Note: the PDK is modified. The flow below ran on IHP SG13G2 with a modified .lib file, in which the cells' delays, pin capacitances and power were randomly rescaled. The results are therefore not those of the original IHP SG13G2. The other PDK files (.lef, .gds, wire RC) are unchanged.

## src/rtl/rx_queue_pkg.sv

```systemverilog
// Shared definitions for the rx_queue slice: FSM encodings and
// the flit field helpers used by the write path.
package rx_queue_pkg;

  typedef enum logic [1:0] {
    W_IDLE,
    W_LATCHED,
    W_RC,
    W_STORE
  } w_state_e;

  typedef enum logic [1:0] {
    R_IDLE,
    R_WAIT,
    R_SEND
  } r_state_e;

  // Head flag sits in the flit MSB; destination is everything below it.
  function automatic int head_bit(input int size);
    return size - 1;
  endfunction

  function automatic logic [7:0] sat_inc(input logic [7:0] v);
    return (v == 8'hFF) ? v : v + 8'd1;
  endfunction

endpackage

```

## src/rtl/rx_queue_pkt_buf.sv

```systemverilog
// Packet slot storage: one synchronous write port and one
// combinational read port; contents are never reset.
module pkt_buf #(
  parameter int W  = 8,
  parameter int AW = 4
) (
  input  logic          clk,
  input  logic          we,
  input  logic [AW-1:0] waddr,
  input  logic [W-1:0]  wdata,
  input  logic [AW-1:0] raddr,
  output logic [W-1:0]  rdata
);

  logic [W-1:0] mem_q [2**AW];

  always_ff @(posedge clk) begin
    if (we) mem_q[waddr] <= wdata;
  end

  assign rdata = mem_q[raddr];

endmodule

```

## src/rtl/rx_queue.sv

```systemverilog
// Receive queue: two-phase flit channel in, routed packet slots,
// four-phase switch request out.
module rx_queue
  import rx_queue_pkg::*;
#(
  parameter int ID           = 0,
  parameter int SIZE         = 8,
  parameter int PKT_BITS     = 3,
  parameter int SLOT_BITS    = 1,
  parameter int PORT_BITS    = 8,
  parameter int SINK_PACKETS = 0
) (
  input  logic                 clk,
  input  logic                 reset,
  input  logic                 ch_req,
  input  logic [SIZE-1:0]      ch_flit,
  output logic                 ch_ack,
  output logic                 sw_req,
  output logic [PORT_BITS-1:0] sw_chnl,
  input  logic                 sw_gnt,
  input  logic [PKT_BITS-1:0]  buf_addr,
  output logic [SIZE-1:0]      buf_data,
  output logic [SIZE-2:0]      table_addr,
  input  logic [PORT_BITS-1:0] table_data,
  output logic [SLOT_BITS:0]   slots_used,
  output logic [7:0]           err_count
);

  localparam int NSLOT = 2**SLOT_BITS;
  localparam int CW    = SLOT_BITS + 1;
  localparam int HB    = head_bit(SIZE);

  if (ID < 0) begin : g_bad_id
    $error("rx_queue: ID must be non-negative");
  end

  w_state_e w_state_q, w_state_d;
  r_state_e r_state_q, r_state_d;

  logic                 req_seen_q, req_seen_d;
  logic                 ack_q, ack_d;
  logic [SIZE-1:0]      flit_q, flit_d;
  logic [PKT_BITS-1:0]  flit_idx_q, flit_idx_d;
  logic [SLOT_BITS-1:0] wr_slot_q, wr_slot_d;
  logic [SLOT_BITS-1:0] rd_slot_q, rd_slot_d;
  logic [CW-1:0]        slots_q, slots_d;
  logic [7:0]           err_q, err_d;
  logic [SIZE-2:0]      taddr_q, taddr_d;
  logic                 sw_req_q, sw_req_d;
  logic [PORT_BITS-1:0] sw_chnl_q, sw_chnl_d;
  logic [PORT_BITS-1:0] port_q [NSLOT];

  logic req_pend, stall, is_head, idx_zero;
  logic mem_we, port_we, pkt_done, pkt_keep;
  logic slot_free, err_inc;

  assign req_pend = ch_req != req_seen_q;
  assign idx_zero = flit_idx_q == '0;
  assign stall    = idx_zero && (slots_q == CW'(NSLOT));
  assign is_head  = flit_q[HB];

  always_comb begin : next_state
    w_state_d = w_state_q;
    r_state_d = r_state_q;
    unique case (w_state_q)
      W_IDLE:
        if (req_pend && !stall) w_state_d = W_LATCHED;
      W_LATCHED:
        if (is_head)       w_state_d = W_RC;
        else if (idx_zero) w_state_d = W_IDLE;
        else               w_state_d = W_STORE;
      W_RC:    w_state_d = W_STORE;
      W_STORE: w_state_d = W_IDLE;
      default: w_state_d = W_IDLE;
    endcase
    unique case (r_state_q)
      R_IDLE: if (slots_q != '0) r_state_d = R_WAIT;
      R_WAIT: if (sw_gnt)        r_state_d = R_SEND;
      R_SEND: if (!sw_gnt)       r_state_d = R_IDLE;
      default: r_state_d = R_IDLE;
    endcase
  end

  always_comb begin : outputs
    req_seen_d = req_seen_q;
    ack_d      = ack_q;
    flit_d     = flit_q;
    flit_idx_d = flit_idx_q;
    wr_slot_d  = wr_slot_q;
    rd_slot_d  = rd_slot_q;
    slots_d    = slots_q;
    err_d      = err_q;
    taddr_d    = taddr_q;
    sw_req_d   = sw_req_q;
    sw_chnl_d  = sw_chnl_q;
    mem_we     = 1'b0;
    port_we    = 1'b0;
    pkt_done   = 1'b0;
    slot_free  = 1'b0;
    err_inc    = 1'b0;
    unique case (w_state_q)
      W_IDLE:
        if (req_pend && !stall) begin
          flit_d     = ch_flit;
          req_seen_d = ch_req;
        end
      W_LATCHED:
        if (is_head) begin
          taddr_d = flit_q[SIZE-2:0];
          // A head mid-packet restarts the packet in place.
          if (!idx_zero) begin
            err_inc    = 1'b1;
            flit_idx_d = '0;
          end
        end else if (idx_zero) begin
          err_inc = 1'b1;
          ack_d   = ~ack_q;
        end
      W_RC: port_we = 1'b1;
      W_STORE: begin
        mem_we     = 1'b1;
        ack_d      = ~ack_q;
        flit_idx_d = flit_idx_q + PKT_BITS'(1);
        pkt_done   = &flit_idx_q;
      end
      default: ;
    endcase
    unique case (r_state_q)
      R_IDLE:
        if (slots_q != '0) begin
          sw_req_d  = 1'b1;
          sw_chnl_d = port_q[rd_slot_q];
        end
      R_WAIT:
        if (sw_gnt) sw_req_d = 1'b0;
      R_SEND:
        if (!sw_gnt) begin
          slot_free = 1'b1;
          rd_slot_d = rd_slot_q + SLOT_BITS'(1);
        end
      default: ;
    endcase
    pkt_keep = pkt_done && (SINK_PACKETS == 0);
    if (pkt_keep) wr_slot_d = wr_slot_q + SLOT_BITS'(1);
    unique case ({pkt_keep, slot_free})
      2'b10:   slots_d = slots_q + CW'(1);
      2'b01:   slots_d = slots_q - CW'(1);
      default: ;
    endcase
    if (err_inc) err_d = sat_inc(err_q);
  end

  always_ff @(posedge clk or negedge reset) begin
    if (!reset) begin
      w_state_q  <= W_IDLE;
      r_state_q  <= R_IDLE;
      req_seen_q <= 1'b0;
      ack_q      <= 1'b0;
      flit_q     <= '0;
      flit_idx_q <= '0;
      wr_slot_q  <= '0;
      rd_slot_q  <= '0;
      slots_q    <= '0;
      err_q      <= '0;
      taddr_q    <= '0;
      sw_req_q   <= 1'b0;
      sw_chnl_q  <= '0;
    end else begin
      w_state_q  <= w_state_d;
      r_state_q  <= r_state_d;
      req_seen_q <= req_seen_d;
      ack_q      <= ack_d;
      flit_q     <= flit_d;
      flit_idx_q <= flit_idx_d;
      wr_slot_q  <= wr_slot_d;
      rd_slot_q  <= rd_slot_d;
      slots_q    <= slots_d;
      err_q      <= err_d;
      taddr_q    <= taddr_d;
      sw_req_q   <= sw_req_d;
      sw_chnl_q  <= sw_chnl_d;
    end
  end

  always_ff @(posedge clk) begin
    if (port_we) port_q[wr_slot_q] <= table_data;
  end

  pkt_buf #(
    .W  (SIZE),
    .AW (SLOT_BITS + PKT_BITS)
  ) u_buf (
    .clk   (clk),
    .we    (mem_we),
    .waddr ({wr_slot_q, flit_idx_q}),
    .wdata (flit_q),
    .raddr ({rd_slot_q, buf_addr}),
    .rdata (buf_data)
  );

  assign ch_ack     = ack_q;
  assign sw_req     = sw_req_q;
  assign sw_chnl    = sw_chnl_q;
  assign table_addr = taddr_q;
  assign slots_used = slots_q;
  assign err_count  = err_q;

endmodule
```

## config.mk

```make
export PLATFORM = ihp-sg13g2
export DESIGN_NAME = rx_queue
export DESIGN_NICKNAME = d
export VERILOG_FILES = /design/src/rtl/rx_queue_pkg.sv /design/src/rtl/rx_queue_pkt_buf.sv /design/src/rtl/rx_queue.sv
export SDC_FILE = /design/constraint.sdc
export NUM_CORES = 1
export LEC_CHECK = 0
export BUFFER_PORTS_ARGS = -buffer_cell sg13g2_buf_2
export CAP_MARGIN = 20
export CORE_ASPECT_RATIO = 0.5
export CORE_MARGIN = 25
export CORE_UTILIZATION = 30
export CTS_BUF_LIST = sg13g2_buf_4 sg13g2_buf_8
export CTS_CLUSTER_SIZE = 6
export DETAILED_ROUTE_END_ITERATION = 6
export LIB_FILES = /design/modified/sg13g2_stdcell_typ_1p20V_25C.lib
export PLACE_DENSITY_LB_ADDON = 0.15
export SLEW_MARGIN = 20
export SYNTH_ARGS = -nofsm -noshare
export SYNTH_HDL_FRONTEND = slang
export SYNTH_HIERARCHICAL = 1
export SYNTH_SLANG_ARGS = --single-unit
```

## constraint.sdc

```tcl
create_clock -name clk -period 1.8 [get_ports clk]
set_input_delay 0.18 -clock clk [delete_from_list [all_inputs] [get_ports clk]]
set_output_delay 0.18 -clock clk [all_outputs]
set_load 0.03 [all_outputs]
```

## ihp-sg13g2_excerpts/config.mk

```make
# Some lines of ihp-sg13g2/config.mk
# The design's config.mk overrides what is set with ?=.
export DONT_USE_CELLS += \
sg13g2_lgcp_1 \
sg13g2_sighold \
sg13g2_slgcp_1 \
sg13g2_dfrbp_2
export MIN_ROUTING_LAYER    ?= Metal2
export MAX_ROUTING_LAYER    ?= Metal5
```

## ihp-sg13g2_excerpts/tech.lef

```lef
# Some lines of ihp-sg13g2/lef/sg13g2_tech.lef
LAYER Metal1
  TYPE ROUTING ;
  DIRECTION HORIZONTAL ;
  PITCH 0.42 ;
  WIDTH 0.16 ;
END Metal1
LAYER Metal2
  TYPE ROUTING ;
  DIRECTION VERTICAL ;
  PITCH 0.48 ;
  WIDTH 0.20 ;
END Metal2
LAYER Metal3
  TYPE ROUTING ;
  DIRECTION HORIZONTAL ;
  PITCH 0.42 ;
  WIDTH 0.20 ;
END Metal3
LAYER Metal4
  TYPE ROUTING ;
  DIRECTION VERTICAL ;
  PITCH 0.48 ;
  WIDTH 0.20 ;
END Metal4
LAYER Metal5
  TYPE ROUTING ;
  DIRECTION HORIZONTAL ;
  PITCH 0.42 ;
  WIDTH 0.20 ;
END Metal5
# Some lines of ihp-sg13g2/lef/sg13g2_stdcell.lef
SITE CoreSite
  CLASS CORE ;
  SIZE 0.48 BY 3.78 ;
END CoreSite
```

## ihp-sg13g2_excerpts/setRC.tcl

```tcl
# Some lines of ihp-sg13g2/setRC.tcl
# Resistance in kohm and capacitance in pF, per um of wire. Final timing uses extracted values instead.
set_layer_rc -layer Metal2 -resistance 2.53519E-03 -capacitance 1.69121E-04
set_layer_rc -layer Metal3 -resistance 1.54329E-03 -capacitance 1.82832E-04
set_layer_rc -layer Metal4 -resistance 6.31424E-04 -capacitance 1.66454E-04
set_layer_rc -layer Metal5 -resistance 6.84051E-04 -capacitance 8.57431E-05
set_wire_rc -signal -resistance 2.07259E-03 -capacitance 1.73072E-04
set_wire_rc -clock -resistance 2.48603E-03 -capacitance 1.44812E-04
```

## ihp-sg13g2_excerpts/modified/cells.lib

```liberty
/* modified .lib (not the original values) */
/* An excerpt, not the whole library; the values are the modified ones that the flow read. Cells:
   for some kinds of gate, the type with the most total area after synthesis of run 1. It also
   covers part of the worst setup path after synthesis of run 1. Delay tables are given for some
   arcs of that path, cut to the rows and columns near its slews and loads. Of an arc's conditions,
   only those that set its delay on the path are kept. The other tables are samples, cut to their
   first index points. Other cells, attributes and tables are omitted. */
/* /design/modified/sg13g2_stdcell_typ_1p20V_25C.lib (modified) */
library (sg13g2_stdcell_typ_1p20V_25C) {
  delay_model : table_lookup;
  capacitive_load_unit (1,pf);
  leakage_power_unit : "1pW";
  time_unit : "1ns";
  voltage_unit : "1V";
  nom_voltage : 1.2;
  power_lut_template (POWER_7x7ds1) {
    variable_1 : input_transition_time;
    variable_2 : total_output_net_capacitance;
  }
  lu_table_template (TIMING_DELAY_7x7ds1) {
    variable_1 : input_net_transition;
    variable_2 : total_output_net_capacitance;
  }
  power_lut_template (passive_POWER_7x1ds1) {
    variable_1 : input_transition_time;
  }
  cell (sg13g2_a22oi_1) {
    area : 10.8486;
    cell_leakage_power : 194.411;
    pin (Y) {
      direction : "output";
      function : "!((A1*A2)+(B1*B2))";
      timing () {
        related_pin : "A1";
        timing_sense : negative_unate;
        timing_type : combinational;
        cell_rise (TIMING_DELAY_7x7ds1) {
          index_1 ("0.0186, 0.0966");
          index_2 ("0.001, 0.0234, 0.039");
          values ( \
            "0.0486678, 0.166995, 0.248167", \
            "0.0738252, 0.19697, 0.278478" \
          );
        }
      }
      internal_power () {
        related_pin : "B2";
        rise_power (POWER_7x7ds1) {
          index_1 ("0.0186, 0.0966, 0.174");
          index_2 ("0.001, 0.0234, 0.039");
          values ( \
            "0.00154933, 0.00169563, 0.00168857", \
            "0.00139079, 0.00156025, 0.00159642", \
            "0.00142216, 0.00154863, 0.00154352" \
          );
        }
      }
    }
    pin (A1) {
      direction : "input";
      capacitance : 0.00297947;
    }
    pin (A2) {
      direction : "input";
      capacitance : 0.00297186;
    }
    pin (B1) {
      direction : "input";
      capacitance : 0.00291636;
    }
    pin (B2) {
      direction : "input";
      capacitance : 0.00289477;
    }
  }
  cell (sg13g2_and2_2) {
    area : 10.8864;
    pin (X) {
      direction : "output";
      function : "(A*B)";
      timing () {
        related_pin : "B";
        timing_sense : positive_unate;
        timing_type : combinational;
        cell_rise (TIMING_DELAY_7x7ds1) {
          index_1 ("0.0186, 0.0966");
          index_2 ("0.001, 0.0468");
          values ( \
            "0.106249, 0.201988", \
            "0.147583, 0.244189" \
          );
        }
      }
    }
    pin (A) {
      direction : "input";
      capacitance : 0.003351;
    }
    pin (B) {
      direction : "input";
      capacitance : 0.00337025;
    }
  }
  cell (sg13g2_and4_1) {
    area : 14.5152;
    cell_leakage_power : 399.521;
    pin (X) {
      direction : "output";
      function : "(A*B*C*D)";
    }
    pin (A) {
      direction : "input";
      capacitance : 0.0031281;
    }
    pin (B) {
      direction : "input";
      capacitance : 0.00329444;
    }
    pin (C) {
      direction : "input";
      capacitance : 0.00328837;
    }
    pin (D) {
      direction : "input";
      capacitance : 0.00329888;
    }
  }
  cell (sg13g2_buf_1) {
    area : 7.2576;
    cell_leakage_power : 271.38;
    pin (X) {
      direction : "output";
      function : "A";
    }
    pin (A) {
      direction : "input";
      capacitance : 0.00237656;
    }
  }
  cell (sg13g2_buf_16) {
    area : 45.36;
    pin (X) {
      direction : "output";
      function : "A";
      timing () {
        related_pin : "A";
        timing_sense : positive_unate;
        timing_type : combinational;
        cell_rise (TIMING_DELAY_7x7ds1) {
          index_1 ("0.0966, 0.174, 0.3294");
          index_2 ("0.001, 0.3744");
          values ( \
            "0.0992266, 0.178903", \
            "0.125108, 0.20692", \
            "0.162744, 0.249069" \
          );
        }
      }
    }
    pin (A) {
      direction : "input";
      capacitance : 0.0179024;
    }
  }
  cell (sg13g2_dfrbpq_1) {
    area : 48.9888;
    cell_leakage_power : 1230.34;
    pin (Q) {
      direction : "output";
      function : "IQ";
      timing () {
        related_pin : "CLK";
        timing_sense : non_unate;
        timing_type : rising_edge;
        cell_rise (TIMING_DELAY_7x7ds1) {
          index_1 ("0.0186, 0.0966, 0.174");
          index_2 ("0.001, 0.0234");
          values ( \
            "0.259478, 0.367783", \
            "0.321846, 0.431105", \
            "0.364456, 0.473515" \
          );
        }
      }
    }
    pin (CLK) {
      direction : "input";
      capacitance : 0.00268659;
      internal_power () {
        rise_power (passive_POWER_7x1ds1) {
          index_1 ("0.0186, 0.0966, 0.174");
          values ( \
            "0.00872697, 0.0084218, 0.00844265" \
          );
        }
      }
    }
    pin (D) {
      direction : "input";
      capacitance : 0.00137703;
    }
    pin (RESET_B) {
      direction : "input";
      capacitance : 0.00493406;
    }
    ff (IQ,IQN) {
      clear : "RESET_B'";
      clocked_on : "CLK";
      next_state : "D";
    }
  }
  cell (sg13g2_inv_1) {
    area : 5.4432;
    cell_leakage_power : 114.036;
    pin (Y) {
      direction : "output";
      function : "!(A)";
      timing () {
        related_pin : "A";
        timing_sense : negative_unate;
        timing_type : combinational;
        cell_rise (TIMING_DELAY_7x7ds1) {
          index_1 ("0.0186, 0.0966");
          index_2 ("0.001, 0.0234");
          values ( \
            "0.0302301, 0.124798", \
            "0.0585551, 0.187247" \
          );
        }
      }
    }
    pin (A) {
      direction : "input";
      capacitance : 0.00301082;
    }
  }
  cell (sg13g2_mux2_1) {
    area : 18.144;
    cell_leakage_power : 630.628;
    pin (X) {
      direction : "output";
      function : "(!S*A0)+(S*A1)";
      timing () {
        related_pin : "S";
        timing_sense : negative_unate;
        timing_type : combinational;
        when : "(A0 * !A1)";
        cell_rise (TIMING_DELAY_7x7ds1) {
          index_1 ("0.3294, 0.6408");
          index_2 ("0.001, 0.0234");
          values ( \
            "0.194989, 0.262985", \
            "0.234824, 0.303053" \
          );
        }
      }
      internal_power () {
        related_pin : "S";
        rise_power (POWER_7x7ds1) {
          index_1 ("0.0186, 0.0966");
          index_2 ("0.001, 0.0234, 0.039");
          values ( \
            "0.0084414, 0.00879535, 0.00882093", \
            "0.00835645, 0.00869246, 0.00874677" \
          );
        }
      }
    }
    pin (A0) {
      direction : "input";
      capacitance : 0.00322544;
    }
    pin (A1) {
      direction : "input";
      capacitance : 0.00334615;
    }
    pin (S) {
      direction : "input";
      capacitance : 0.00585836;
    }
  }
  cell (sg13g2_nand2_1) {
    area : 7.2576;
    cell_leakage_power : 121.868;
    pin (Y) {
      direction : "output";
      function : "!(A*B)";
    }
    pin (A) {
      direction : "input";
      capacitance : 0.00357855;
    }
    pin (B) {
      direction : "input";
      capacitance : 0.00369287;
    }
  }
  cell (sg13g2_nand4_1) {
    area : 10.8864;
    pin (Y) {
      direction : "output";
      function : "!(A*B*C*D)";
      timing () {
        related_pin : "D";
        timing_sense : negative_unate;
        timing_type : combinational;
        cell_fall (TIMING_DELAY_7x7ds1) {
          index_1 ("0.0186, 0.0966");
          index_2 ("0.001, 0.0234, 0.039");
          values ( \
            "0.135219, 0.425251, 0.625006", \
            "0.177334, 0.472676, 0.673019" \
          );
        }
      }
    }
    pin (A) {
      direction : "input";
      capacitance : 0.00356008;
    }
    pin (B) {
      direction : "input";
      capacitance : 0.00373282;
    }
    pin (C) {
      direction : "input";
      capacitance : 0.00375605;
    }
    pin (D) {
      direction : "input";
      capacitance : 0.00371918;
    }
  }
  cell (sg13g2_nor2_1) {
    area : 7.2576;
    cell_leakage_power : 137.653;
    pin (Y) {
      direction : "output";
      function : "!(A+B)";
      timing () {
        related_pin : "A";
        timing_sense : negative_unate;
        timing_type : combinational;
        cell_rise (TIMING_DELAY_7x7ds1) {
          index_1 ("0.0186, 0.0966");
          index_2 ("0.001, 0.0234");
          values ( \
            "0.0381726, 0.157354", \
            "0.0597056, 0.185676" \
          );
        }
      }
    }
    pin (A) {
      direction : "input";
      capacitance : 0.00334475;
    }
    pin (B) {
      direction : "input";
      capacitance : 0.00321097;
    }
  }
  cell (sg13g2_o21ai_1) {
    area : 9.072;
    cell_leakage_power : 327.998;
    pin (Y) {
      direction : "output";
      function : "!((A1+A2)*B1)";
      timing () {
        related_pin : "A1";
        timing_sense : negative_unate;
        timing_type : combinational;
        cell_rise (TIMING_DELAY_7x7ds1) {
          index_1 ("0.0186, 0.0966");
          index_2 ("0.001, 0.0234");
          values ( \
            "0.062831, 0.210209", \
            "0.0896274, 0.24067" \
          );
        }
      }
    }
    pin (A1) {
      direction : "input";
      capacitance : 0.00465274;
    }
    pin (A2) {
      direction : "input";
      capacitance : 0.00461003;
    }
    pin (B1) {
      direction : "input";
      capacitance : 0.00442929;
    }
  }
  cell (sg13g2_or3_1) {
    area : 12.7008;
    cell_leakage_power : 199.954;
    pin (X) {
      direction : "output";
      function : "(A+B+C)";
      timing () {
        related_pin : "A";
        timing_sense : positive_unate;
        timing_type : combinational;
        cell_rise (TIMING_DELAY_7x7ds1) {
          index_1 ("0.0186, 0.0966, 0.174");
          index_2 ("0.001, 0.0234");
          values ( \
            "0.071012, 0.145417", \
            "0.115986, 0.190825", \
            "0.146563, 0.222603" \
          );
        }
      }
    }
    pin (A) {
      direction : "input";
      capacitance : 0.00238669;
    }
    pin (B) {
      direction : "input";
      capacitance : 0.00232542;
    }
    pin (C) {
      direction : "input";
      capacitance : 0.00221083;
    }
  }
  cell (sg13g2_tiehi) {
    area : 7.2576;
    cell_leakage_power : 114.971;
    pin (L_HI) {
      direction : "output";
      function : "1";
    }
  }
  cell (sg13g2_xnor2_1) {
    area : 14.5152;
    cell_leakage_power : 412.906;
    pin (Y) {
      direction : "output";
      function : "!(A^B)";
      timing () {
        related_pin : "B";
        timing_sense : positive_unate;
        timing_type : combinational;
        when : "A";
        cell_rise (TIMING_DELAY_7x7ds1) {
          index_1 ("0.0186, 0.0966");
          index_2 ("0.001, 0.0234, 0.039");
          values ( \
            "0.0973428, 0.192901, 0.254117", \
            "0.143473, 0.241187, 0.302971" \
          );
        }
      }
    }
    pin (A) {
      direction : "input";
      capacitance : 0.0053407;
    }
    pin (B) {
      direction : "input";
      capacitance : 0.00483389;
    }
  }
}
```

The following results are with the modified .lib, not the original.
The excerpt's cells in the synthesized netlist of run 1

Instances and area:

| cell             | count | area (sq um) |
|---|---|---|
| dfrbpq_1         | 189   | 9258.9 |
| mux2_1           | 160   | 2903.0 |
| a22oi_1          | 19    | 206.1 |
| buf_1            | 24    | 174.2 |
| nor2_1           | 24    | 174.2 |
| nand2_1          | 18    | 130.6 |
| o21ai_1          | 10    | 90.7 |
| xnor2_1          | 5     | 72.6 |
| inv_1            | 9     | 49.0 |
| buf_16           | 1     | 45.4 |
| nand4_1          | 3     | 32.7 |
| or3_1            | 2     | 25.4 |
| and4_1           | 1     | 14.5 |
| tiehi            | 2     | 14.5 |
| and2_2           | 1     | 10.9 |
| other types (17) | 136   | 2433.1 |
| total            | 604   | 15635.8 |

Cell delays on the worst setup path before layout of run 1

Ideal clock, no wire load.

Kind: reg-to-reg
Launch clock arrival: 0.0000 ns

Arc by arc:

| cell     | pins   | transitions | slew at the input (ns) | load (pF) | arc delay (ns) |
|---|---|---|---|---|---|
| dfrbpq_1 | CLK->Q | rise->rise  | 0.0000                 | 0.0182    | 0.3276 |
| buf_16   | A->X   | rise->rise  | 0.1381                 | 0.0338    | 0.1202 |
| and2_2   | B->X   | rise->rise  | 0.0297                 | 0.0224    | 0.1569 |
| nand4_1  | D->Y   | rise->fall  | 0.0774                 | 0.0159    | 0.3629 |
| mux2_1   | S->X   | fall->rise  | 0.3808                 | 0.0048    | 0.2133 |
| xnor2_1  | B->Y   | rise->rise  | 0.0416                 | 0.0014    | 0.1125 |

Arrival time: 1.2934 ns
Data required time: 1.5617 ns
Setup slack: 0.2683 ns

The following results are with the modified .lib, not the original.
==> out/qor.csv, run 1 <==
metric,value,unit
synth_flop_cell,dfrbpq_1,
outcome,finished with violations,
cts_made_buffers,49,
max_freq,611,MHz
die_x,373,um
finalCriticalPeriod,1.64,ns
worstSetupEndpointType,flop,
viasPerCell,5.76,
path_buf_inv,1,
setup.worst_path.start,w_state_q[0],
worstPathArrival,1.77,ns
path_delay_family,simple AND/OR/NAND/NOR gates,
syn_area,0.0156,mm^2
failed_checks,max-fanout violations,
drt_iter0_drc,106,
cp_data_required_time,1.94,ns
antennaDiodeCount,0,
grt_use_total,4.71,%
clock_latency,0.33,ns
antenna_left,0,
setup_tns,0,ns
fin_crit_sh,91.0,%
hold_class,in2reg,
nNetsFinal,909,
placementRows,42,
grt_pass1_vias,5816,
drc,0,
area_growth,18.5,%
drtPass1Iterations,4,
cts_hold_buf,0,
setup_viol,0,
path_depth,5,
setup.worst_path.class,reg2reg,
ir_drop,7.30,mV
fin_util,36.2,%
wl_per_cell,31.3,um
ys_ff_latch,189,
tap-cell-count,0,
core,0.0511,mm^2
worstPathMaxFanout,8,
skew,0.00629,ns
slew_viol_final,0,
layout_commonest_cell,dfrbpq_1,
cts_max_level,5,
power.density,701,mW/mm^2
wl,27800,um
drv_fanout,1,
cts-root-buf,buf_8,
rsz0062_at_grt,false,
syn-mean-instance-area,25.9,um^2
die_area,0.0788,mm^2
cpPeakStageDelay,0.32,ns
max-slew-margin-rel,83.5,%
overflow,0,
nFillCells,3159,
via_count,5106,
crit_path_top_delay_cell,dfrbpq_1,
reg2reg_slack,0.16,ns
cap_violations,0,
grt_max_degree,17,
floorplan.initialDensity,30.6,%
layout_common_cells,"dfrbpq_1 (188), mux2_1 (160), tiehi (144), buf_2 (81), buf_8 (53)",
tightest_slew,0.413,ns
grt_pass1_wl,42400,um
startpoint_type,flop,
r2r_cells,5,
seq_area_frac_synth,59.2,%
endpoint,u_buf/mem_q[0][5],
hold_viol,0,
globalplace.congestion,0.460,
antenna_found_initial,0,
io_buffers,57,
cts_tree,done,
p_total,13.0,mW
layout-drive-gt1-share,17.5,%
synthCells,604,
leakage,4340,nW
cts_buffer_depth,3,
cts.sinks,189,
hpwlAfterDp,20700,um
cp_cell_sequence,and2_2 -> nand2b_1 -> nor4_1 -> buf_1 -> mux2_1,
clk_pin_slew_worst_paths,0.03,ns
io_pins,58,
die-height,211,um
r2r_end,u_buf/mem_q[0][5],
synth.distinct_cells,32,
ys_warn_count,4,
worstReg2RegStart,w_state_q[0],
area by class of cell:
type                       instances  area [um^2]  area share (%)
inverter                           9         49.0           0.264
tie                              144         1050            5.64
timing repair buffer             141         1260            6.83
clock buffer                      49         1160            6.24
sequential                       189         9260            50.0
clock inverter                     3         16.3          0.0881
multi-input combinational        352         5730            31.0
worst min path at each step:
stage	startpoint	to	slack, ns	cells past startpoint
2_1_floorplan	sw_gnt	r_state_q[0]	0.29	1
3_3_place_gp	sw_gnt	r_state_q[0]	0.40	2
3_5_place_dp	ch_flit[5]	flit_q[5]	0.41	2
4_1_cts	table_data[4]	port_q[1][4]	0.04	2
5_1_grt	table_data[6]	port_q[0][6]	0.03	2
6_report	ch_flit[5]	flit_q[5]	0.07	2
worst reg2reg max path: stages, from the launching register on:
cell	delay, ns
dfrbpq_1	0.32
and2_2	0.20
nand2b_1	0.23
nor4_1	0.15
buf_1	0.31
mux2_1	0.22
synth_stat cells, types with 8 or more instances:
cell type    n  share of area [%]
nor2_1      24                1.1
a22oi_1     19                1.3
dfrbpq_1   189                 59
nand2_1     18               0.84
nor3_1       9               0.52
inv_1        9               0.31
nor2b_1     16               0.93
mux2_2       8                1.0
mux4_1      32                7.8
mux2_1     160                 19
buf_1       24                1.1
a21oi_1     17               0.99
buf_2       14               0.81
o21ai_1     10               0.58
registers in the layout, indices dropped and copies added (netlist names):
name	cells
flit_idx_q	3
port_q	16
w_state_q	2
req_seen_q	1
u_buf/mem_q	128
flit_q	8
rd_slot_q	1
wr_slot_q	1
r_state_q	2
table_addr	7
err_count	8
sw_chnl	8
ch_ack	1
slots_used	2
sw_req	1
layer usage:
layer / GRT usage, % / routed length (um)
Metal2: 11.0 / 15000
Metal3: 8.07 / 12700
Metal4: 0 / 31
Metal5: 0 / 0
logic make-up (layout without fill, tap and decap cells):
family | Yosys count | in the layout | share of synthesized area [%]
xor gates and xnor gates | 8 | 8 | 0.743
buffers and inverters | 61 | 202 | 4.08
and+or+nand+nor | 96 | 96 | 5.43
AOI/OAI and AO/OA | 48 | 48 | 3.05
other | 2 | 144 | 0.0928
muxes | 200 | 200 | 27.4
DFF | 189 | 189 | 59.2
metrics by stage:
step           cells  worst slack [ns]  hold WS, ns  instance area [um^2]
2_1_floorplan    746             0.268        0.286                 16700
3_3_place_gp     833             0.119        0.405                 17300
3_5_place_dp     833            0.0505        0.409                 17300
4_1_cts          885            0.0259       0.0401                 18500
5_1_grt          887            0.0164       0.0264                 18500
6_report         887             0.163       0.0702                 18500
report_power, final:
part           total [mW]  internal [mW]  switching [mW]
sequential           6.79           6.10           0.685
clock                3.11           1.92            1.19
combinational        3.10           1.46            1.63
timing repair:
item	4_1_cts	5_1_grt
pin swaps	0	2
setup buffers	0	2
resized for setup	4	0
endpoints found under the setup margin	8	31
Power figures use the tool's default switching activity.
==> inputs of run 2 (changes only) <==
--- a/config.mk
+++ b/config.mk
@@ -6,7 +6,6 @@
 export NUM_CORES = 1
 export LEC_CHECK = 0
 export BUFFER_PORTS_ARGS = -buffer_cell sg13g2_buf_2
-export CAP_MARGIN = 20
 export CORE_ASPECT_RATIO = 0.5
 export CORE_MARGIN = 25
 export CORE_UTILIZATION = 30
==> constraint.sdc (replaced) <==
create_clock -name clk -period 1.8 [get_ports clk]
set_input_delay 0.18 -clock clk [delete_from_list [all_inputs] [get_ports clk]]
set_output_delay 0.18 -clock clk [all_outputs]
set_load 0.02 [all_outputs]
The following results are with the modified .lib, not the original.
==> out/qor.csv, run 2 (synthesis gave the netlist of run 1 again) <==
metric,value,unit
final_area,0.0185,mm^2
clk_pin_slew_worst_paths,0.03,ns
layout_common_cells,"dfrbpq_1 (188), mux2_1 (160), tiehi (144), buf_2 (79), buf_1 (55)",
leakage,4340,nW
reg.largest.list,"u_buf/mem_q: 128 flops, port_q: 16 flops",
wl_metal4,3,um
drt_iter0_drc,175,
clkPwrFrac,24.2,%
ir_drop,6.87,mV
tightest_slew,0.411,ns
cp_data_required_time,1.94,ns
finalCriticalPeriod,1.63,ns
worstSetupEndpointType,flop,
cpPeakStageDelay,0.41,ns
antenna_found_initial,0,
viasPerCell,5.72,
wl,27700,um
startpoint_type,flop,
hpwlAfterDp,20700,um
tap-cell-count,0,
setup.worst_path.class,reg2reg,
worstPathMaxFanout,8,
overflow,0,
core,0.0511,mm^2
p_switching,3.39,mW
p_seq_share,52.7,%
globalplace.congestion,0.460,
hold-worst-slack,0.0598,ns
comb_power_share,23.1,%
grt_use_total,4.72,%
grt_pass1_vias,5845,
internal_power,9.47,mW
outcome,finished with violations,
layout_commonest_cell,dfrbpq_1,
largest_register_ff_count,128,
cts_max_level,5,
fin_crit_sh,90.8,%
max_freq,612,MHz
cts_buffer_depth,3,
slew_viol_final,0,
metal3_length,12500,um
setup_ws,0.166,ns
dpl_worst_slack,0.131,ns
clock_latency,0.34,ns
skew,0.00628,ns
placed_area,0.0173,mm^2
area_growth,18.4,%
io_pins,58,
cts_tree,done,
cts_made_buffers,49,
crit_path_top_delay_cell,dfrbpq_1,
max-slew-margin-rel,83.6,%
cap_violations,0,
grt_max_degree,17,
failed_checks,max-fanout violations,
die_x,373,um
cts.sinks,189,
drc,0,
power.density,695,mW/mm^2
setup_viol,0,
top_layer,Metal4,
hold_class,in2reg,
metal2_length,15300,um
floorplan.initialDensity,30.6,%
antenna_left,0,
layout-drive-gt1-share,17.2,%
top_register,u_buf/mem_q,
drv_fanout,1,
placementRows,42,
die-height,211,um
worstPathArrival,1.77,ns
cts_setup_buffers,0,
antennaDiodeCount,0,
cts_hold_buf,0,
final_cells,887,
dp_cells,835,
switching_share,26.3,%
setup_tns,0,ns
cts-root-buf,buf_8,
die_area,0.0788,mm^2
cp_cell_sequence,buf_2 -> nand2_1 -> buf_1 -> nor3_1 -> buf_2 -> mux2_1,
via_count,5077,
nNetsFinal,909,
grt_pass1_wl,42400,um
drtPass1Iterations,3,
crit_top_cell,buf_2,
io_buffers,57,
wl_per_cell,31.2,um
rsz0062_at_grt,false,
hold_viol,0,
[run 2: changes by cell type in the layout (fill, tap and decap cells not counted)]
cell | previous run | this run
buf_1 | 52 | 55
buf_2 | 81 | 79
buf_8 | 53 | 52
nand2_1 | 18 | 17
nand2_2 | 2 | 3
[run 2: stage by stage]
step,utilization (%),power (mW)
after floorplan,-,8.85
after global placement,33.9,9.81
after detailed placement,33.9,9.86
after CTS,36.2,13.0
after global routing,36.2,13.6
final,36.2,12.9
[run 2: path summary, 6_finish.rpt]
path | from | end | slack (ns) | depth (start not counted)
max in group asynchronous | reset | flit_idx_q[0] | 1.12 | 3
setup / recovery | flit_idx_q[2] | u_buf/mem_q[12][6] | 0.17 | 6
hold / removal | sw_gnt | r_state_q[0] | 0.06 | 2
setup reg to reg | flit_idx_q[2] | u_buf/mem_q[12][6] | 0.17 | 6
min in group asynchronous | reset | sw_chnl[7] | 0.16 | 1
hold reg to reg | sw_chnl[4] | sw_chnl[4] | 0.44 | 2
[run 2: layer usage]
metal | up-vias | global-route usage [%]
Metal1 | 2784 | -
Metal5 | - | 0
Metal3 | 2 | 8.05
Metal4 | 0 | 0
Metal2 | 2291 | 11.1
[run 2: power by group through the flow]
stage	clock network, mW	registers (mW)	logic, mW
global placement	0	6.83	2.98
finish	3.11	6.78	2.97
detailed placement	0	6.85	3.00
global route	3.34	6.92	3.32
CTS	3.18	6.81	3.03
floorplan	0	6.72	2.12
[run 2: critical path, delay by kind of cell (launching register included)]
kind	cells	cell delay, ns
flip-flops	1	0.41
AND/OR/NAND/NOR	2	0.22
buffers and inverters	3	0.58
multiplexers	1	0.21
[run 2: repair_timing]
action / 4_1_cts / 5_1_grt
resized for setup: 4 / 2
hold endpoints to repair: 0 / 0
endpoints found under the setup margin: 8 / 3
[run 2: cell type report]
type	instances	area, um^2
clock buffer	49	1160
clock inverter	3	16.3
fill	3155	32600
inverter	9	49.0
multi-input combinational	352	5740
sequential	189	9260
tie	144	1050
timing repair buffer	141	1240
==> inputs of run 3 (changes only) <==
--- a/config.mk
+++ b/config.mk
@@ -12,8 +12,11 @@
 export CTS_BUF_LIST = sg13g2_buf_4 sg13g2_buf_8
 export CTS_CLUSTER_SIZE = 6
 export DETAILED_ROUTE_END_ITERATION = 6
+export GPL_ROUTABILITY_DRIVEN = 0
+export GPL_TIMING_DRIVEN = 0
 export LIB_FILES = /design/modified/sg13g2_stdcell_typ_1p20V_25C.lib
 export PLACE_DENSITY_LB_ADDON = 0.15
+export RECOVER_POWER = 25
 export SLEW_MARGIN = 20
 export SYNTH_ARGS = -nofsm -noshare
 export SYNTH_HDL_FRONTEND = slang
The following results are with the modified .lib, not the original.
==> out/qor.csv, run 3 (synthesis gave the netlist of run 1 again) <==
metric,value,unit
drtPass1Iterations,4,
hpwlAfterDp,21900,um
crit_top_cell,buf_4,
startpoint_type,flop,
dpl_worst_slack,-0.284,ns
largest_register_ff_count,128,
cts_buffer_depth,3,
core,0.0511,mm^2
cts_max_level,5,
cts_tree,done,
cts-root-buf,buf_8,
p_total,13.0,mW
reg.largest.list,"u_buf/mem_q: 128 flops, port_q: 16 flops",
placementRows,42,
layout_commonest_cell,dfrbpq_1,
grt_pass1_wl,44200,um
overflow,0,
grt_use_total,4.99,%
setup_viol,0,
wl_per_cell,32.8,um
die_x,373,um
drt_iter0_drc,145,
path_buf_inv,4,
slew_viol_final,0,
ir_drop,5.87,mV
viasPerCell,5.70,
setup.worst_path.class,reg2reg,
die_area,0.0788,mm^2
finalCriticalPeriod,1.70,ns
drv_fanout,1,
fin_util,36.5,%
floorplan.initialDensity,30.6,%
layout-drive-gt1-share,15.6,%
final_cells,889,
tap-cell-count,0,
p_seq_share,51.7,%
tightest_slew,0.504,ns
failed_checks,max-fanout violations,
antenna_left,0,
internal_power,9.55,mW
cpPeakStageDelay,0.33,ns
area_growth,19.4,%
grt_pass1_vias,5802,
nNetsFinal,911,
setup_ws,0.103,ns
worstSetupEndpointType,flop,
wl,29100,um
worstPathArrival,1.83,ns
hold_class,in2reg,
cp_data_required_time,1.93,ns
worstPathMaxFanout,8,
grt_max_degree,17,
clock_latency,0.33,ns
dp_cells,826,
outcome,finished with violations,
antennaDiodeCount,0,
power.density,697,mW/mm^2
path_delay_family,buffers and inverters,
cts_made_buffers,49,
fin_crit_sh,94.3,%
antenna_found_initial,0,
top_register,u_buf/mem_q,
leakage,4340,nW
comb_power_share,24.5,%
io_pins,58,
drc,0,
cp_cell_sequence,buf_16 -> buf_4 -> and2_2 -> nand3_1 -> buf_4 -> nor2_1 -> buf_2 -> mux2_1,
p_switching,3.46,mW
io_buffers,55,
skew,0.00566,ns
max_freq,589,MHz
crit_path_top_delay_cell,dfrbpq_2,
cts.sinks,189,
hold_viol,0,
switching_share,26.6,%
max-slew-margin-rel,79.9,%
cap_violations,0,
clkPwrFrac,23.9,%
die-height,211,um
via_count,5063,
clk_pin_slew_worst_paths,0.03,ns
layout_common_cells,"dfrbpq_1 (186), mux2_1 (160), tiehi (144), buf_1 (72), buf_8 (56)",
## run 3: cell types whose count changed in the layout (fill, tap and decap cells not counted), sizes merged
cell,change
buf,+2
## run 3: layout make-up
cell class | instances | area, um^2
clock buffers | 49 | 1160
flip-flops and latches | 189 | 9260
tie cells | 144 | 1050
repair buffers | 91 | 764
plain buffers | 52 | 644
fillers | 3144 | 32500
clock inverters | 3 | 16.3
inverters | 9 | 49.0
multi-input cells | 352 | 5740
## run 3: path summary, 6_finish.rpt
| check | slack, ns | end | from | cells after the start |
|---|---|---|---|---|
| setup / recovery | 0.10 | u_buf/mem_q[7][1] | w_state_q[1] | 8 |
| max in group asynchronous | 0.63 | flit_q[2] | reset | 4 |
| hold / removal | 0.06 | flit_q[6] | ch_flit[6] | 2 |
| min in group asynchronous | 0.24 | table_addr[1] | reset | 1 |
| setup reg to reg | 0.10 | u_buf/mem_q[7][1] | w_state_q[1] | 8 |
| hold reg to reg | 0.44 | sw_chnl[0] | sw_chnl[0] | 2 |
## run 3: per-stage QoR
stage	hold slack, ns	area (um^2)	TNS [ns]
after global routing	0.0155	18700	-0.00260
final	0.0628	18700	0
after CTS	0.0346	18600	0
after detailed placement	0.406	17300	-25.98
after global placement	0.400	17200	-1.28
after floorplan	0.286	16700	0
## run 3: timing repair
item,4_1_cts,5_1_grt
gates resized for setup,11,14
endpoints found under the setup margin,139,150
setup buffers,8,3
hold buffers,0,0
pin swaps,4,1
## run 3: routing by layer
metal | wire length (um) | global-route usage, % | up-vias | share of wire, %
Metal5 | 0 | 0 | - | 0
Metal3 | 13200 | 8.41 | 14 | 45
Metal1 | - | - | 2791 | -
Metal4 | 71 | 0 | 0 | 0.24
Metal2 | 15800 | 11.9 | 2258 | 54
## run 3: power by group through the flow
stage               Sequential [mW]  Combinational [mW]  Clock, mW
finish                         6.73                3.18       3.11
global route                   6.87                3.55       3.35
detailed placement             6.79                3.21          0
CTS                            6.75                3.28       3.17
floorplan                      6.72                2.12          0
global placement               6.75                3.07          0
## run 3: worst register-to-register path, delay by kind of cell, from the launching register on
family | cells | stage delay, ns
buffers and inverters | 4 | 0.54
DFF | 1 | 0.33
muxes | 1 | 0.20
and+or+nand+nor | 3 | 0.43
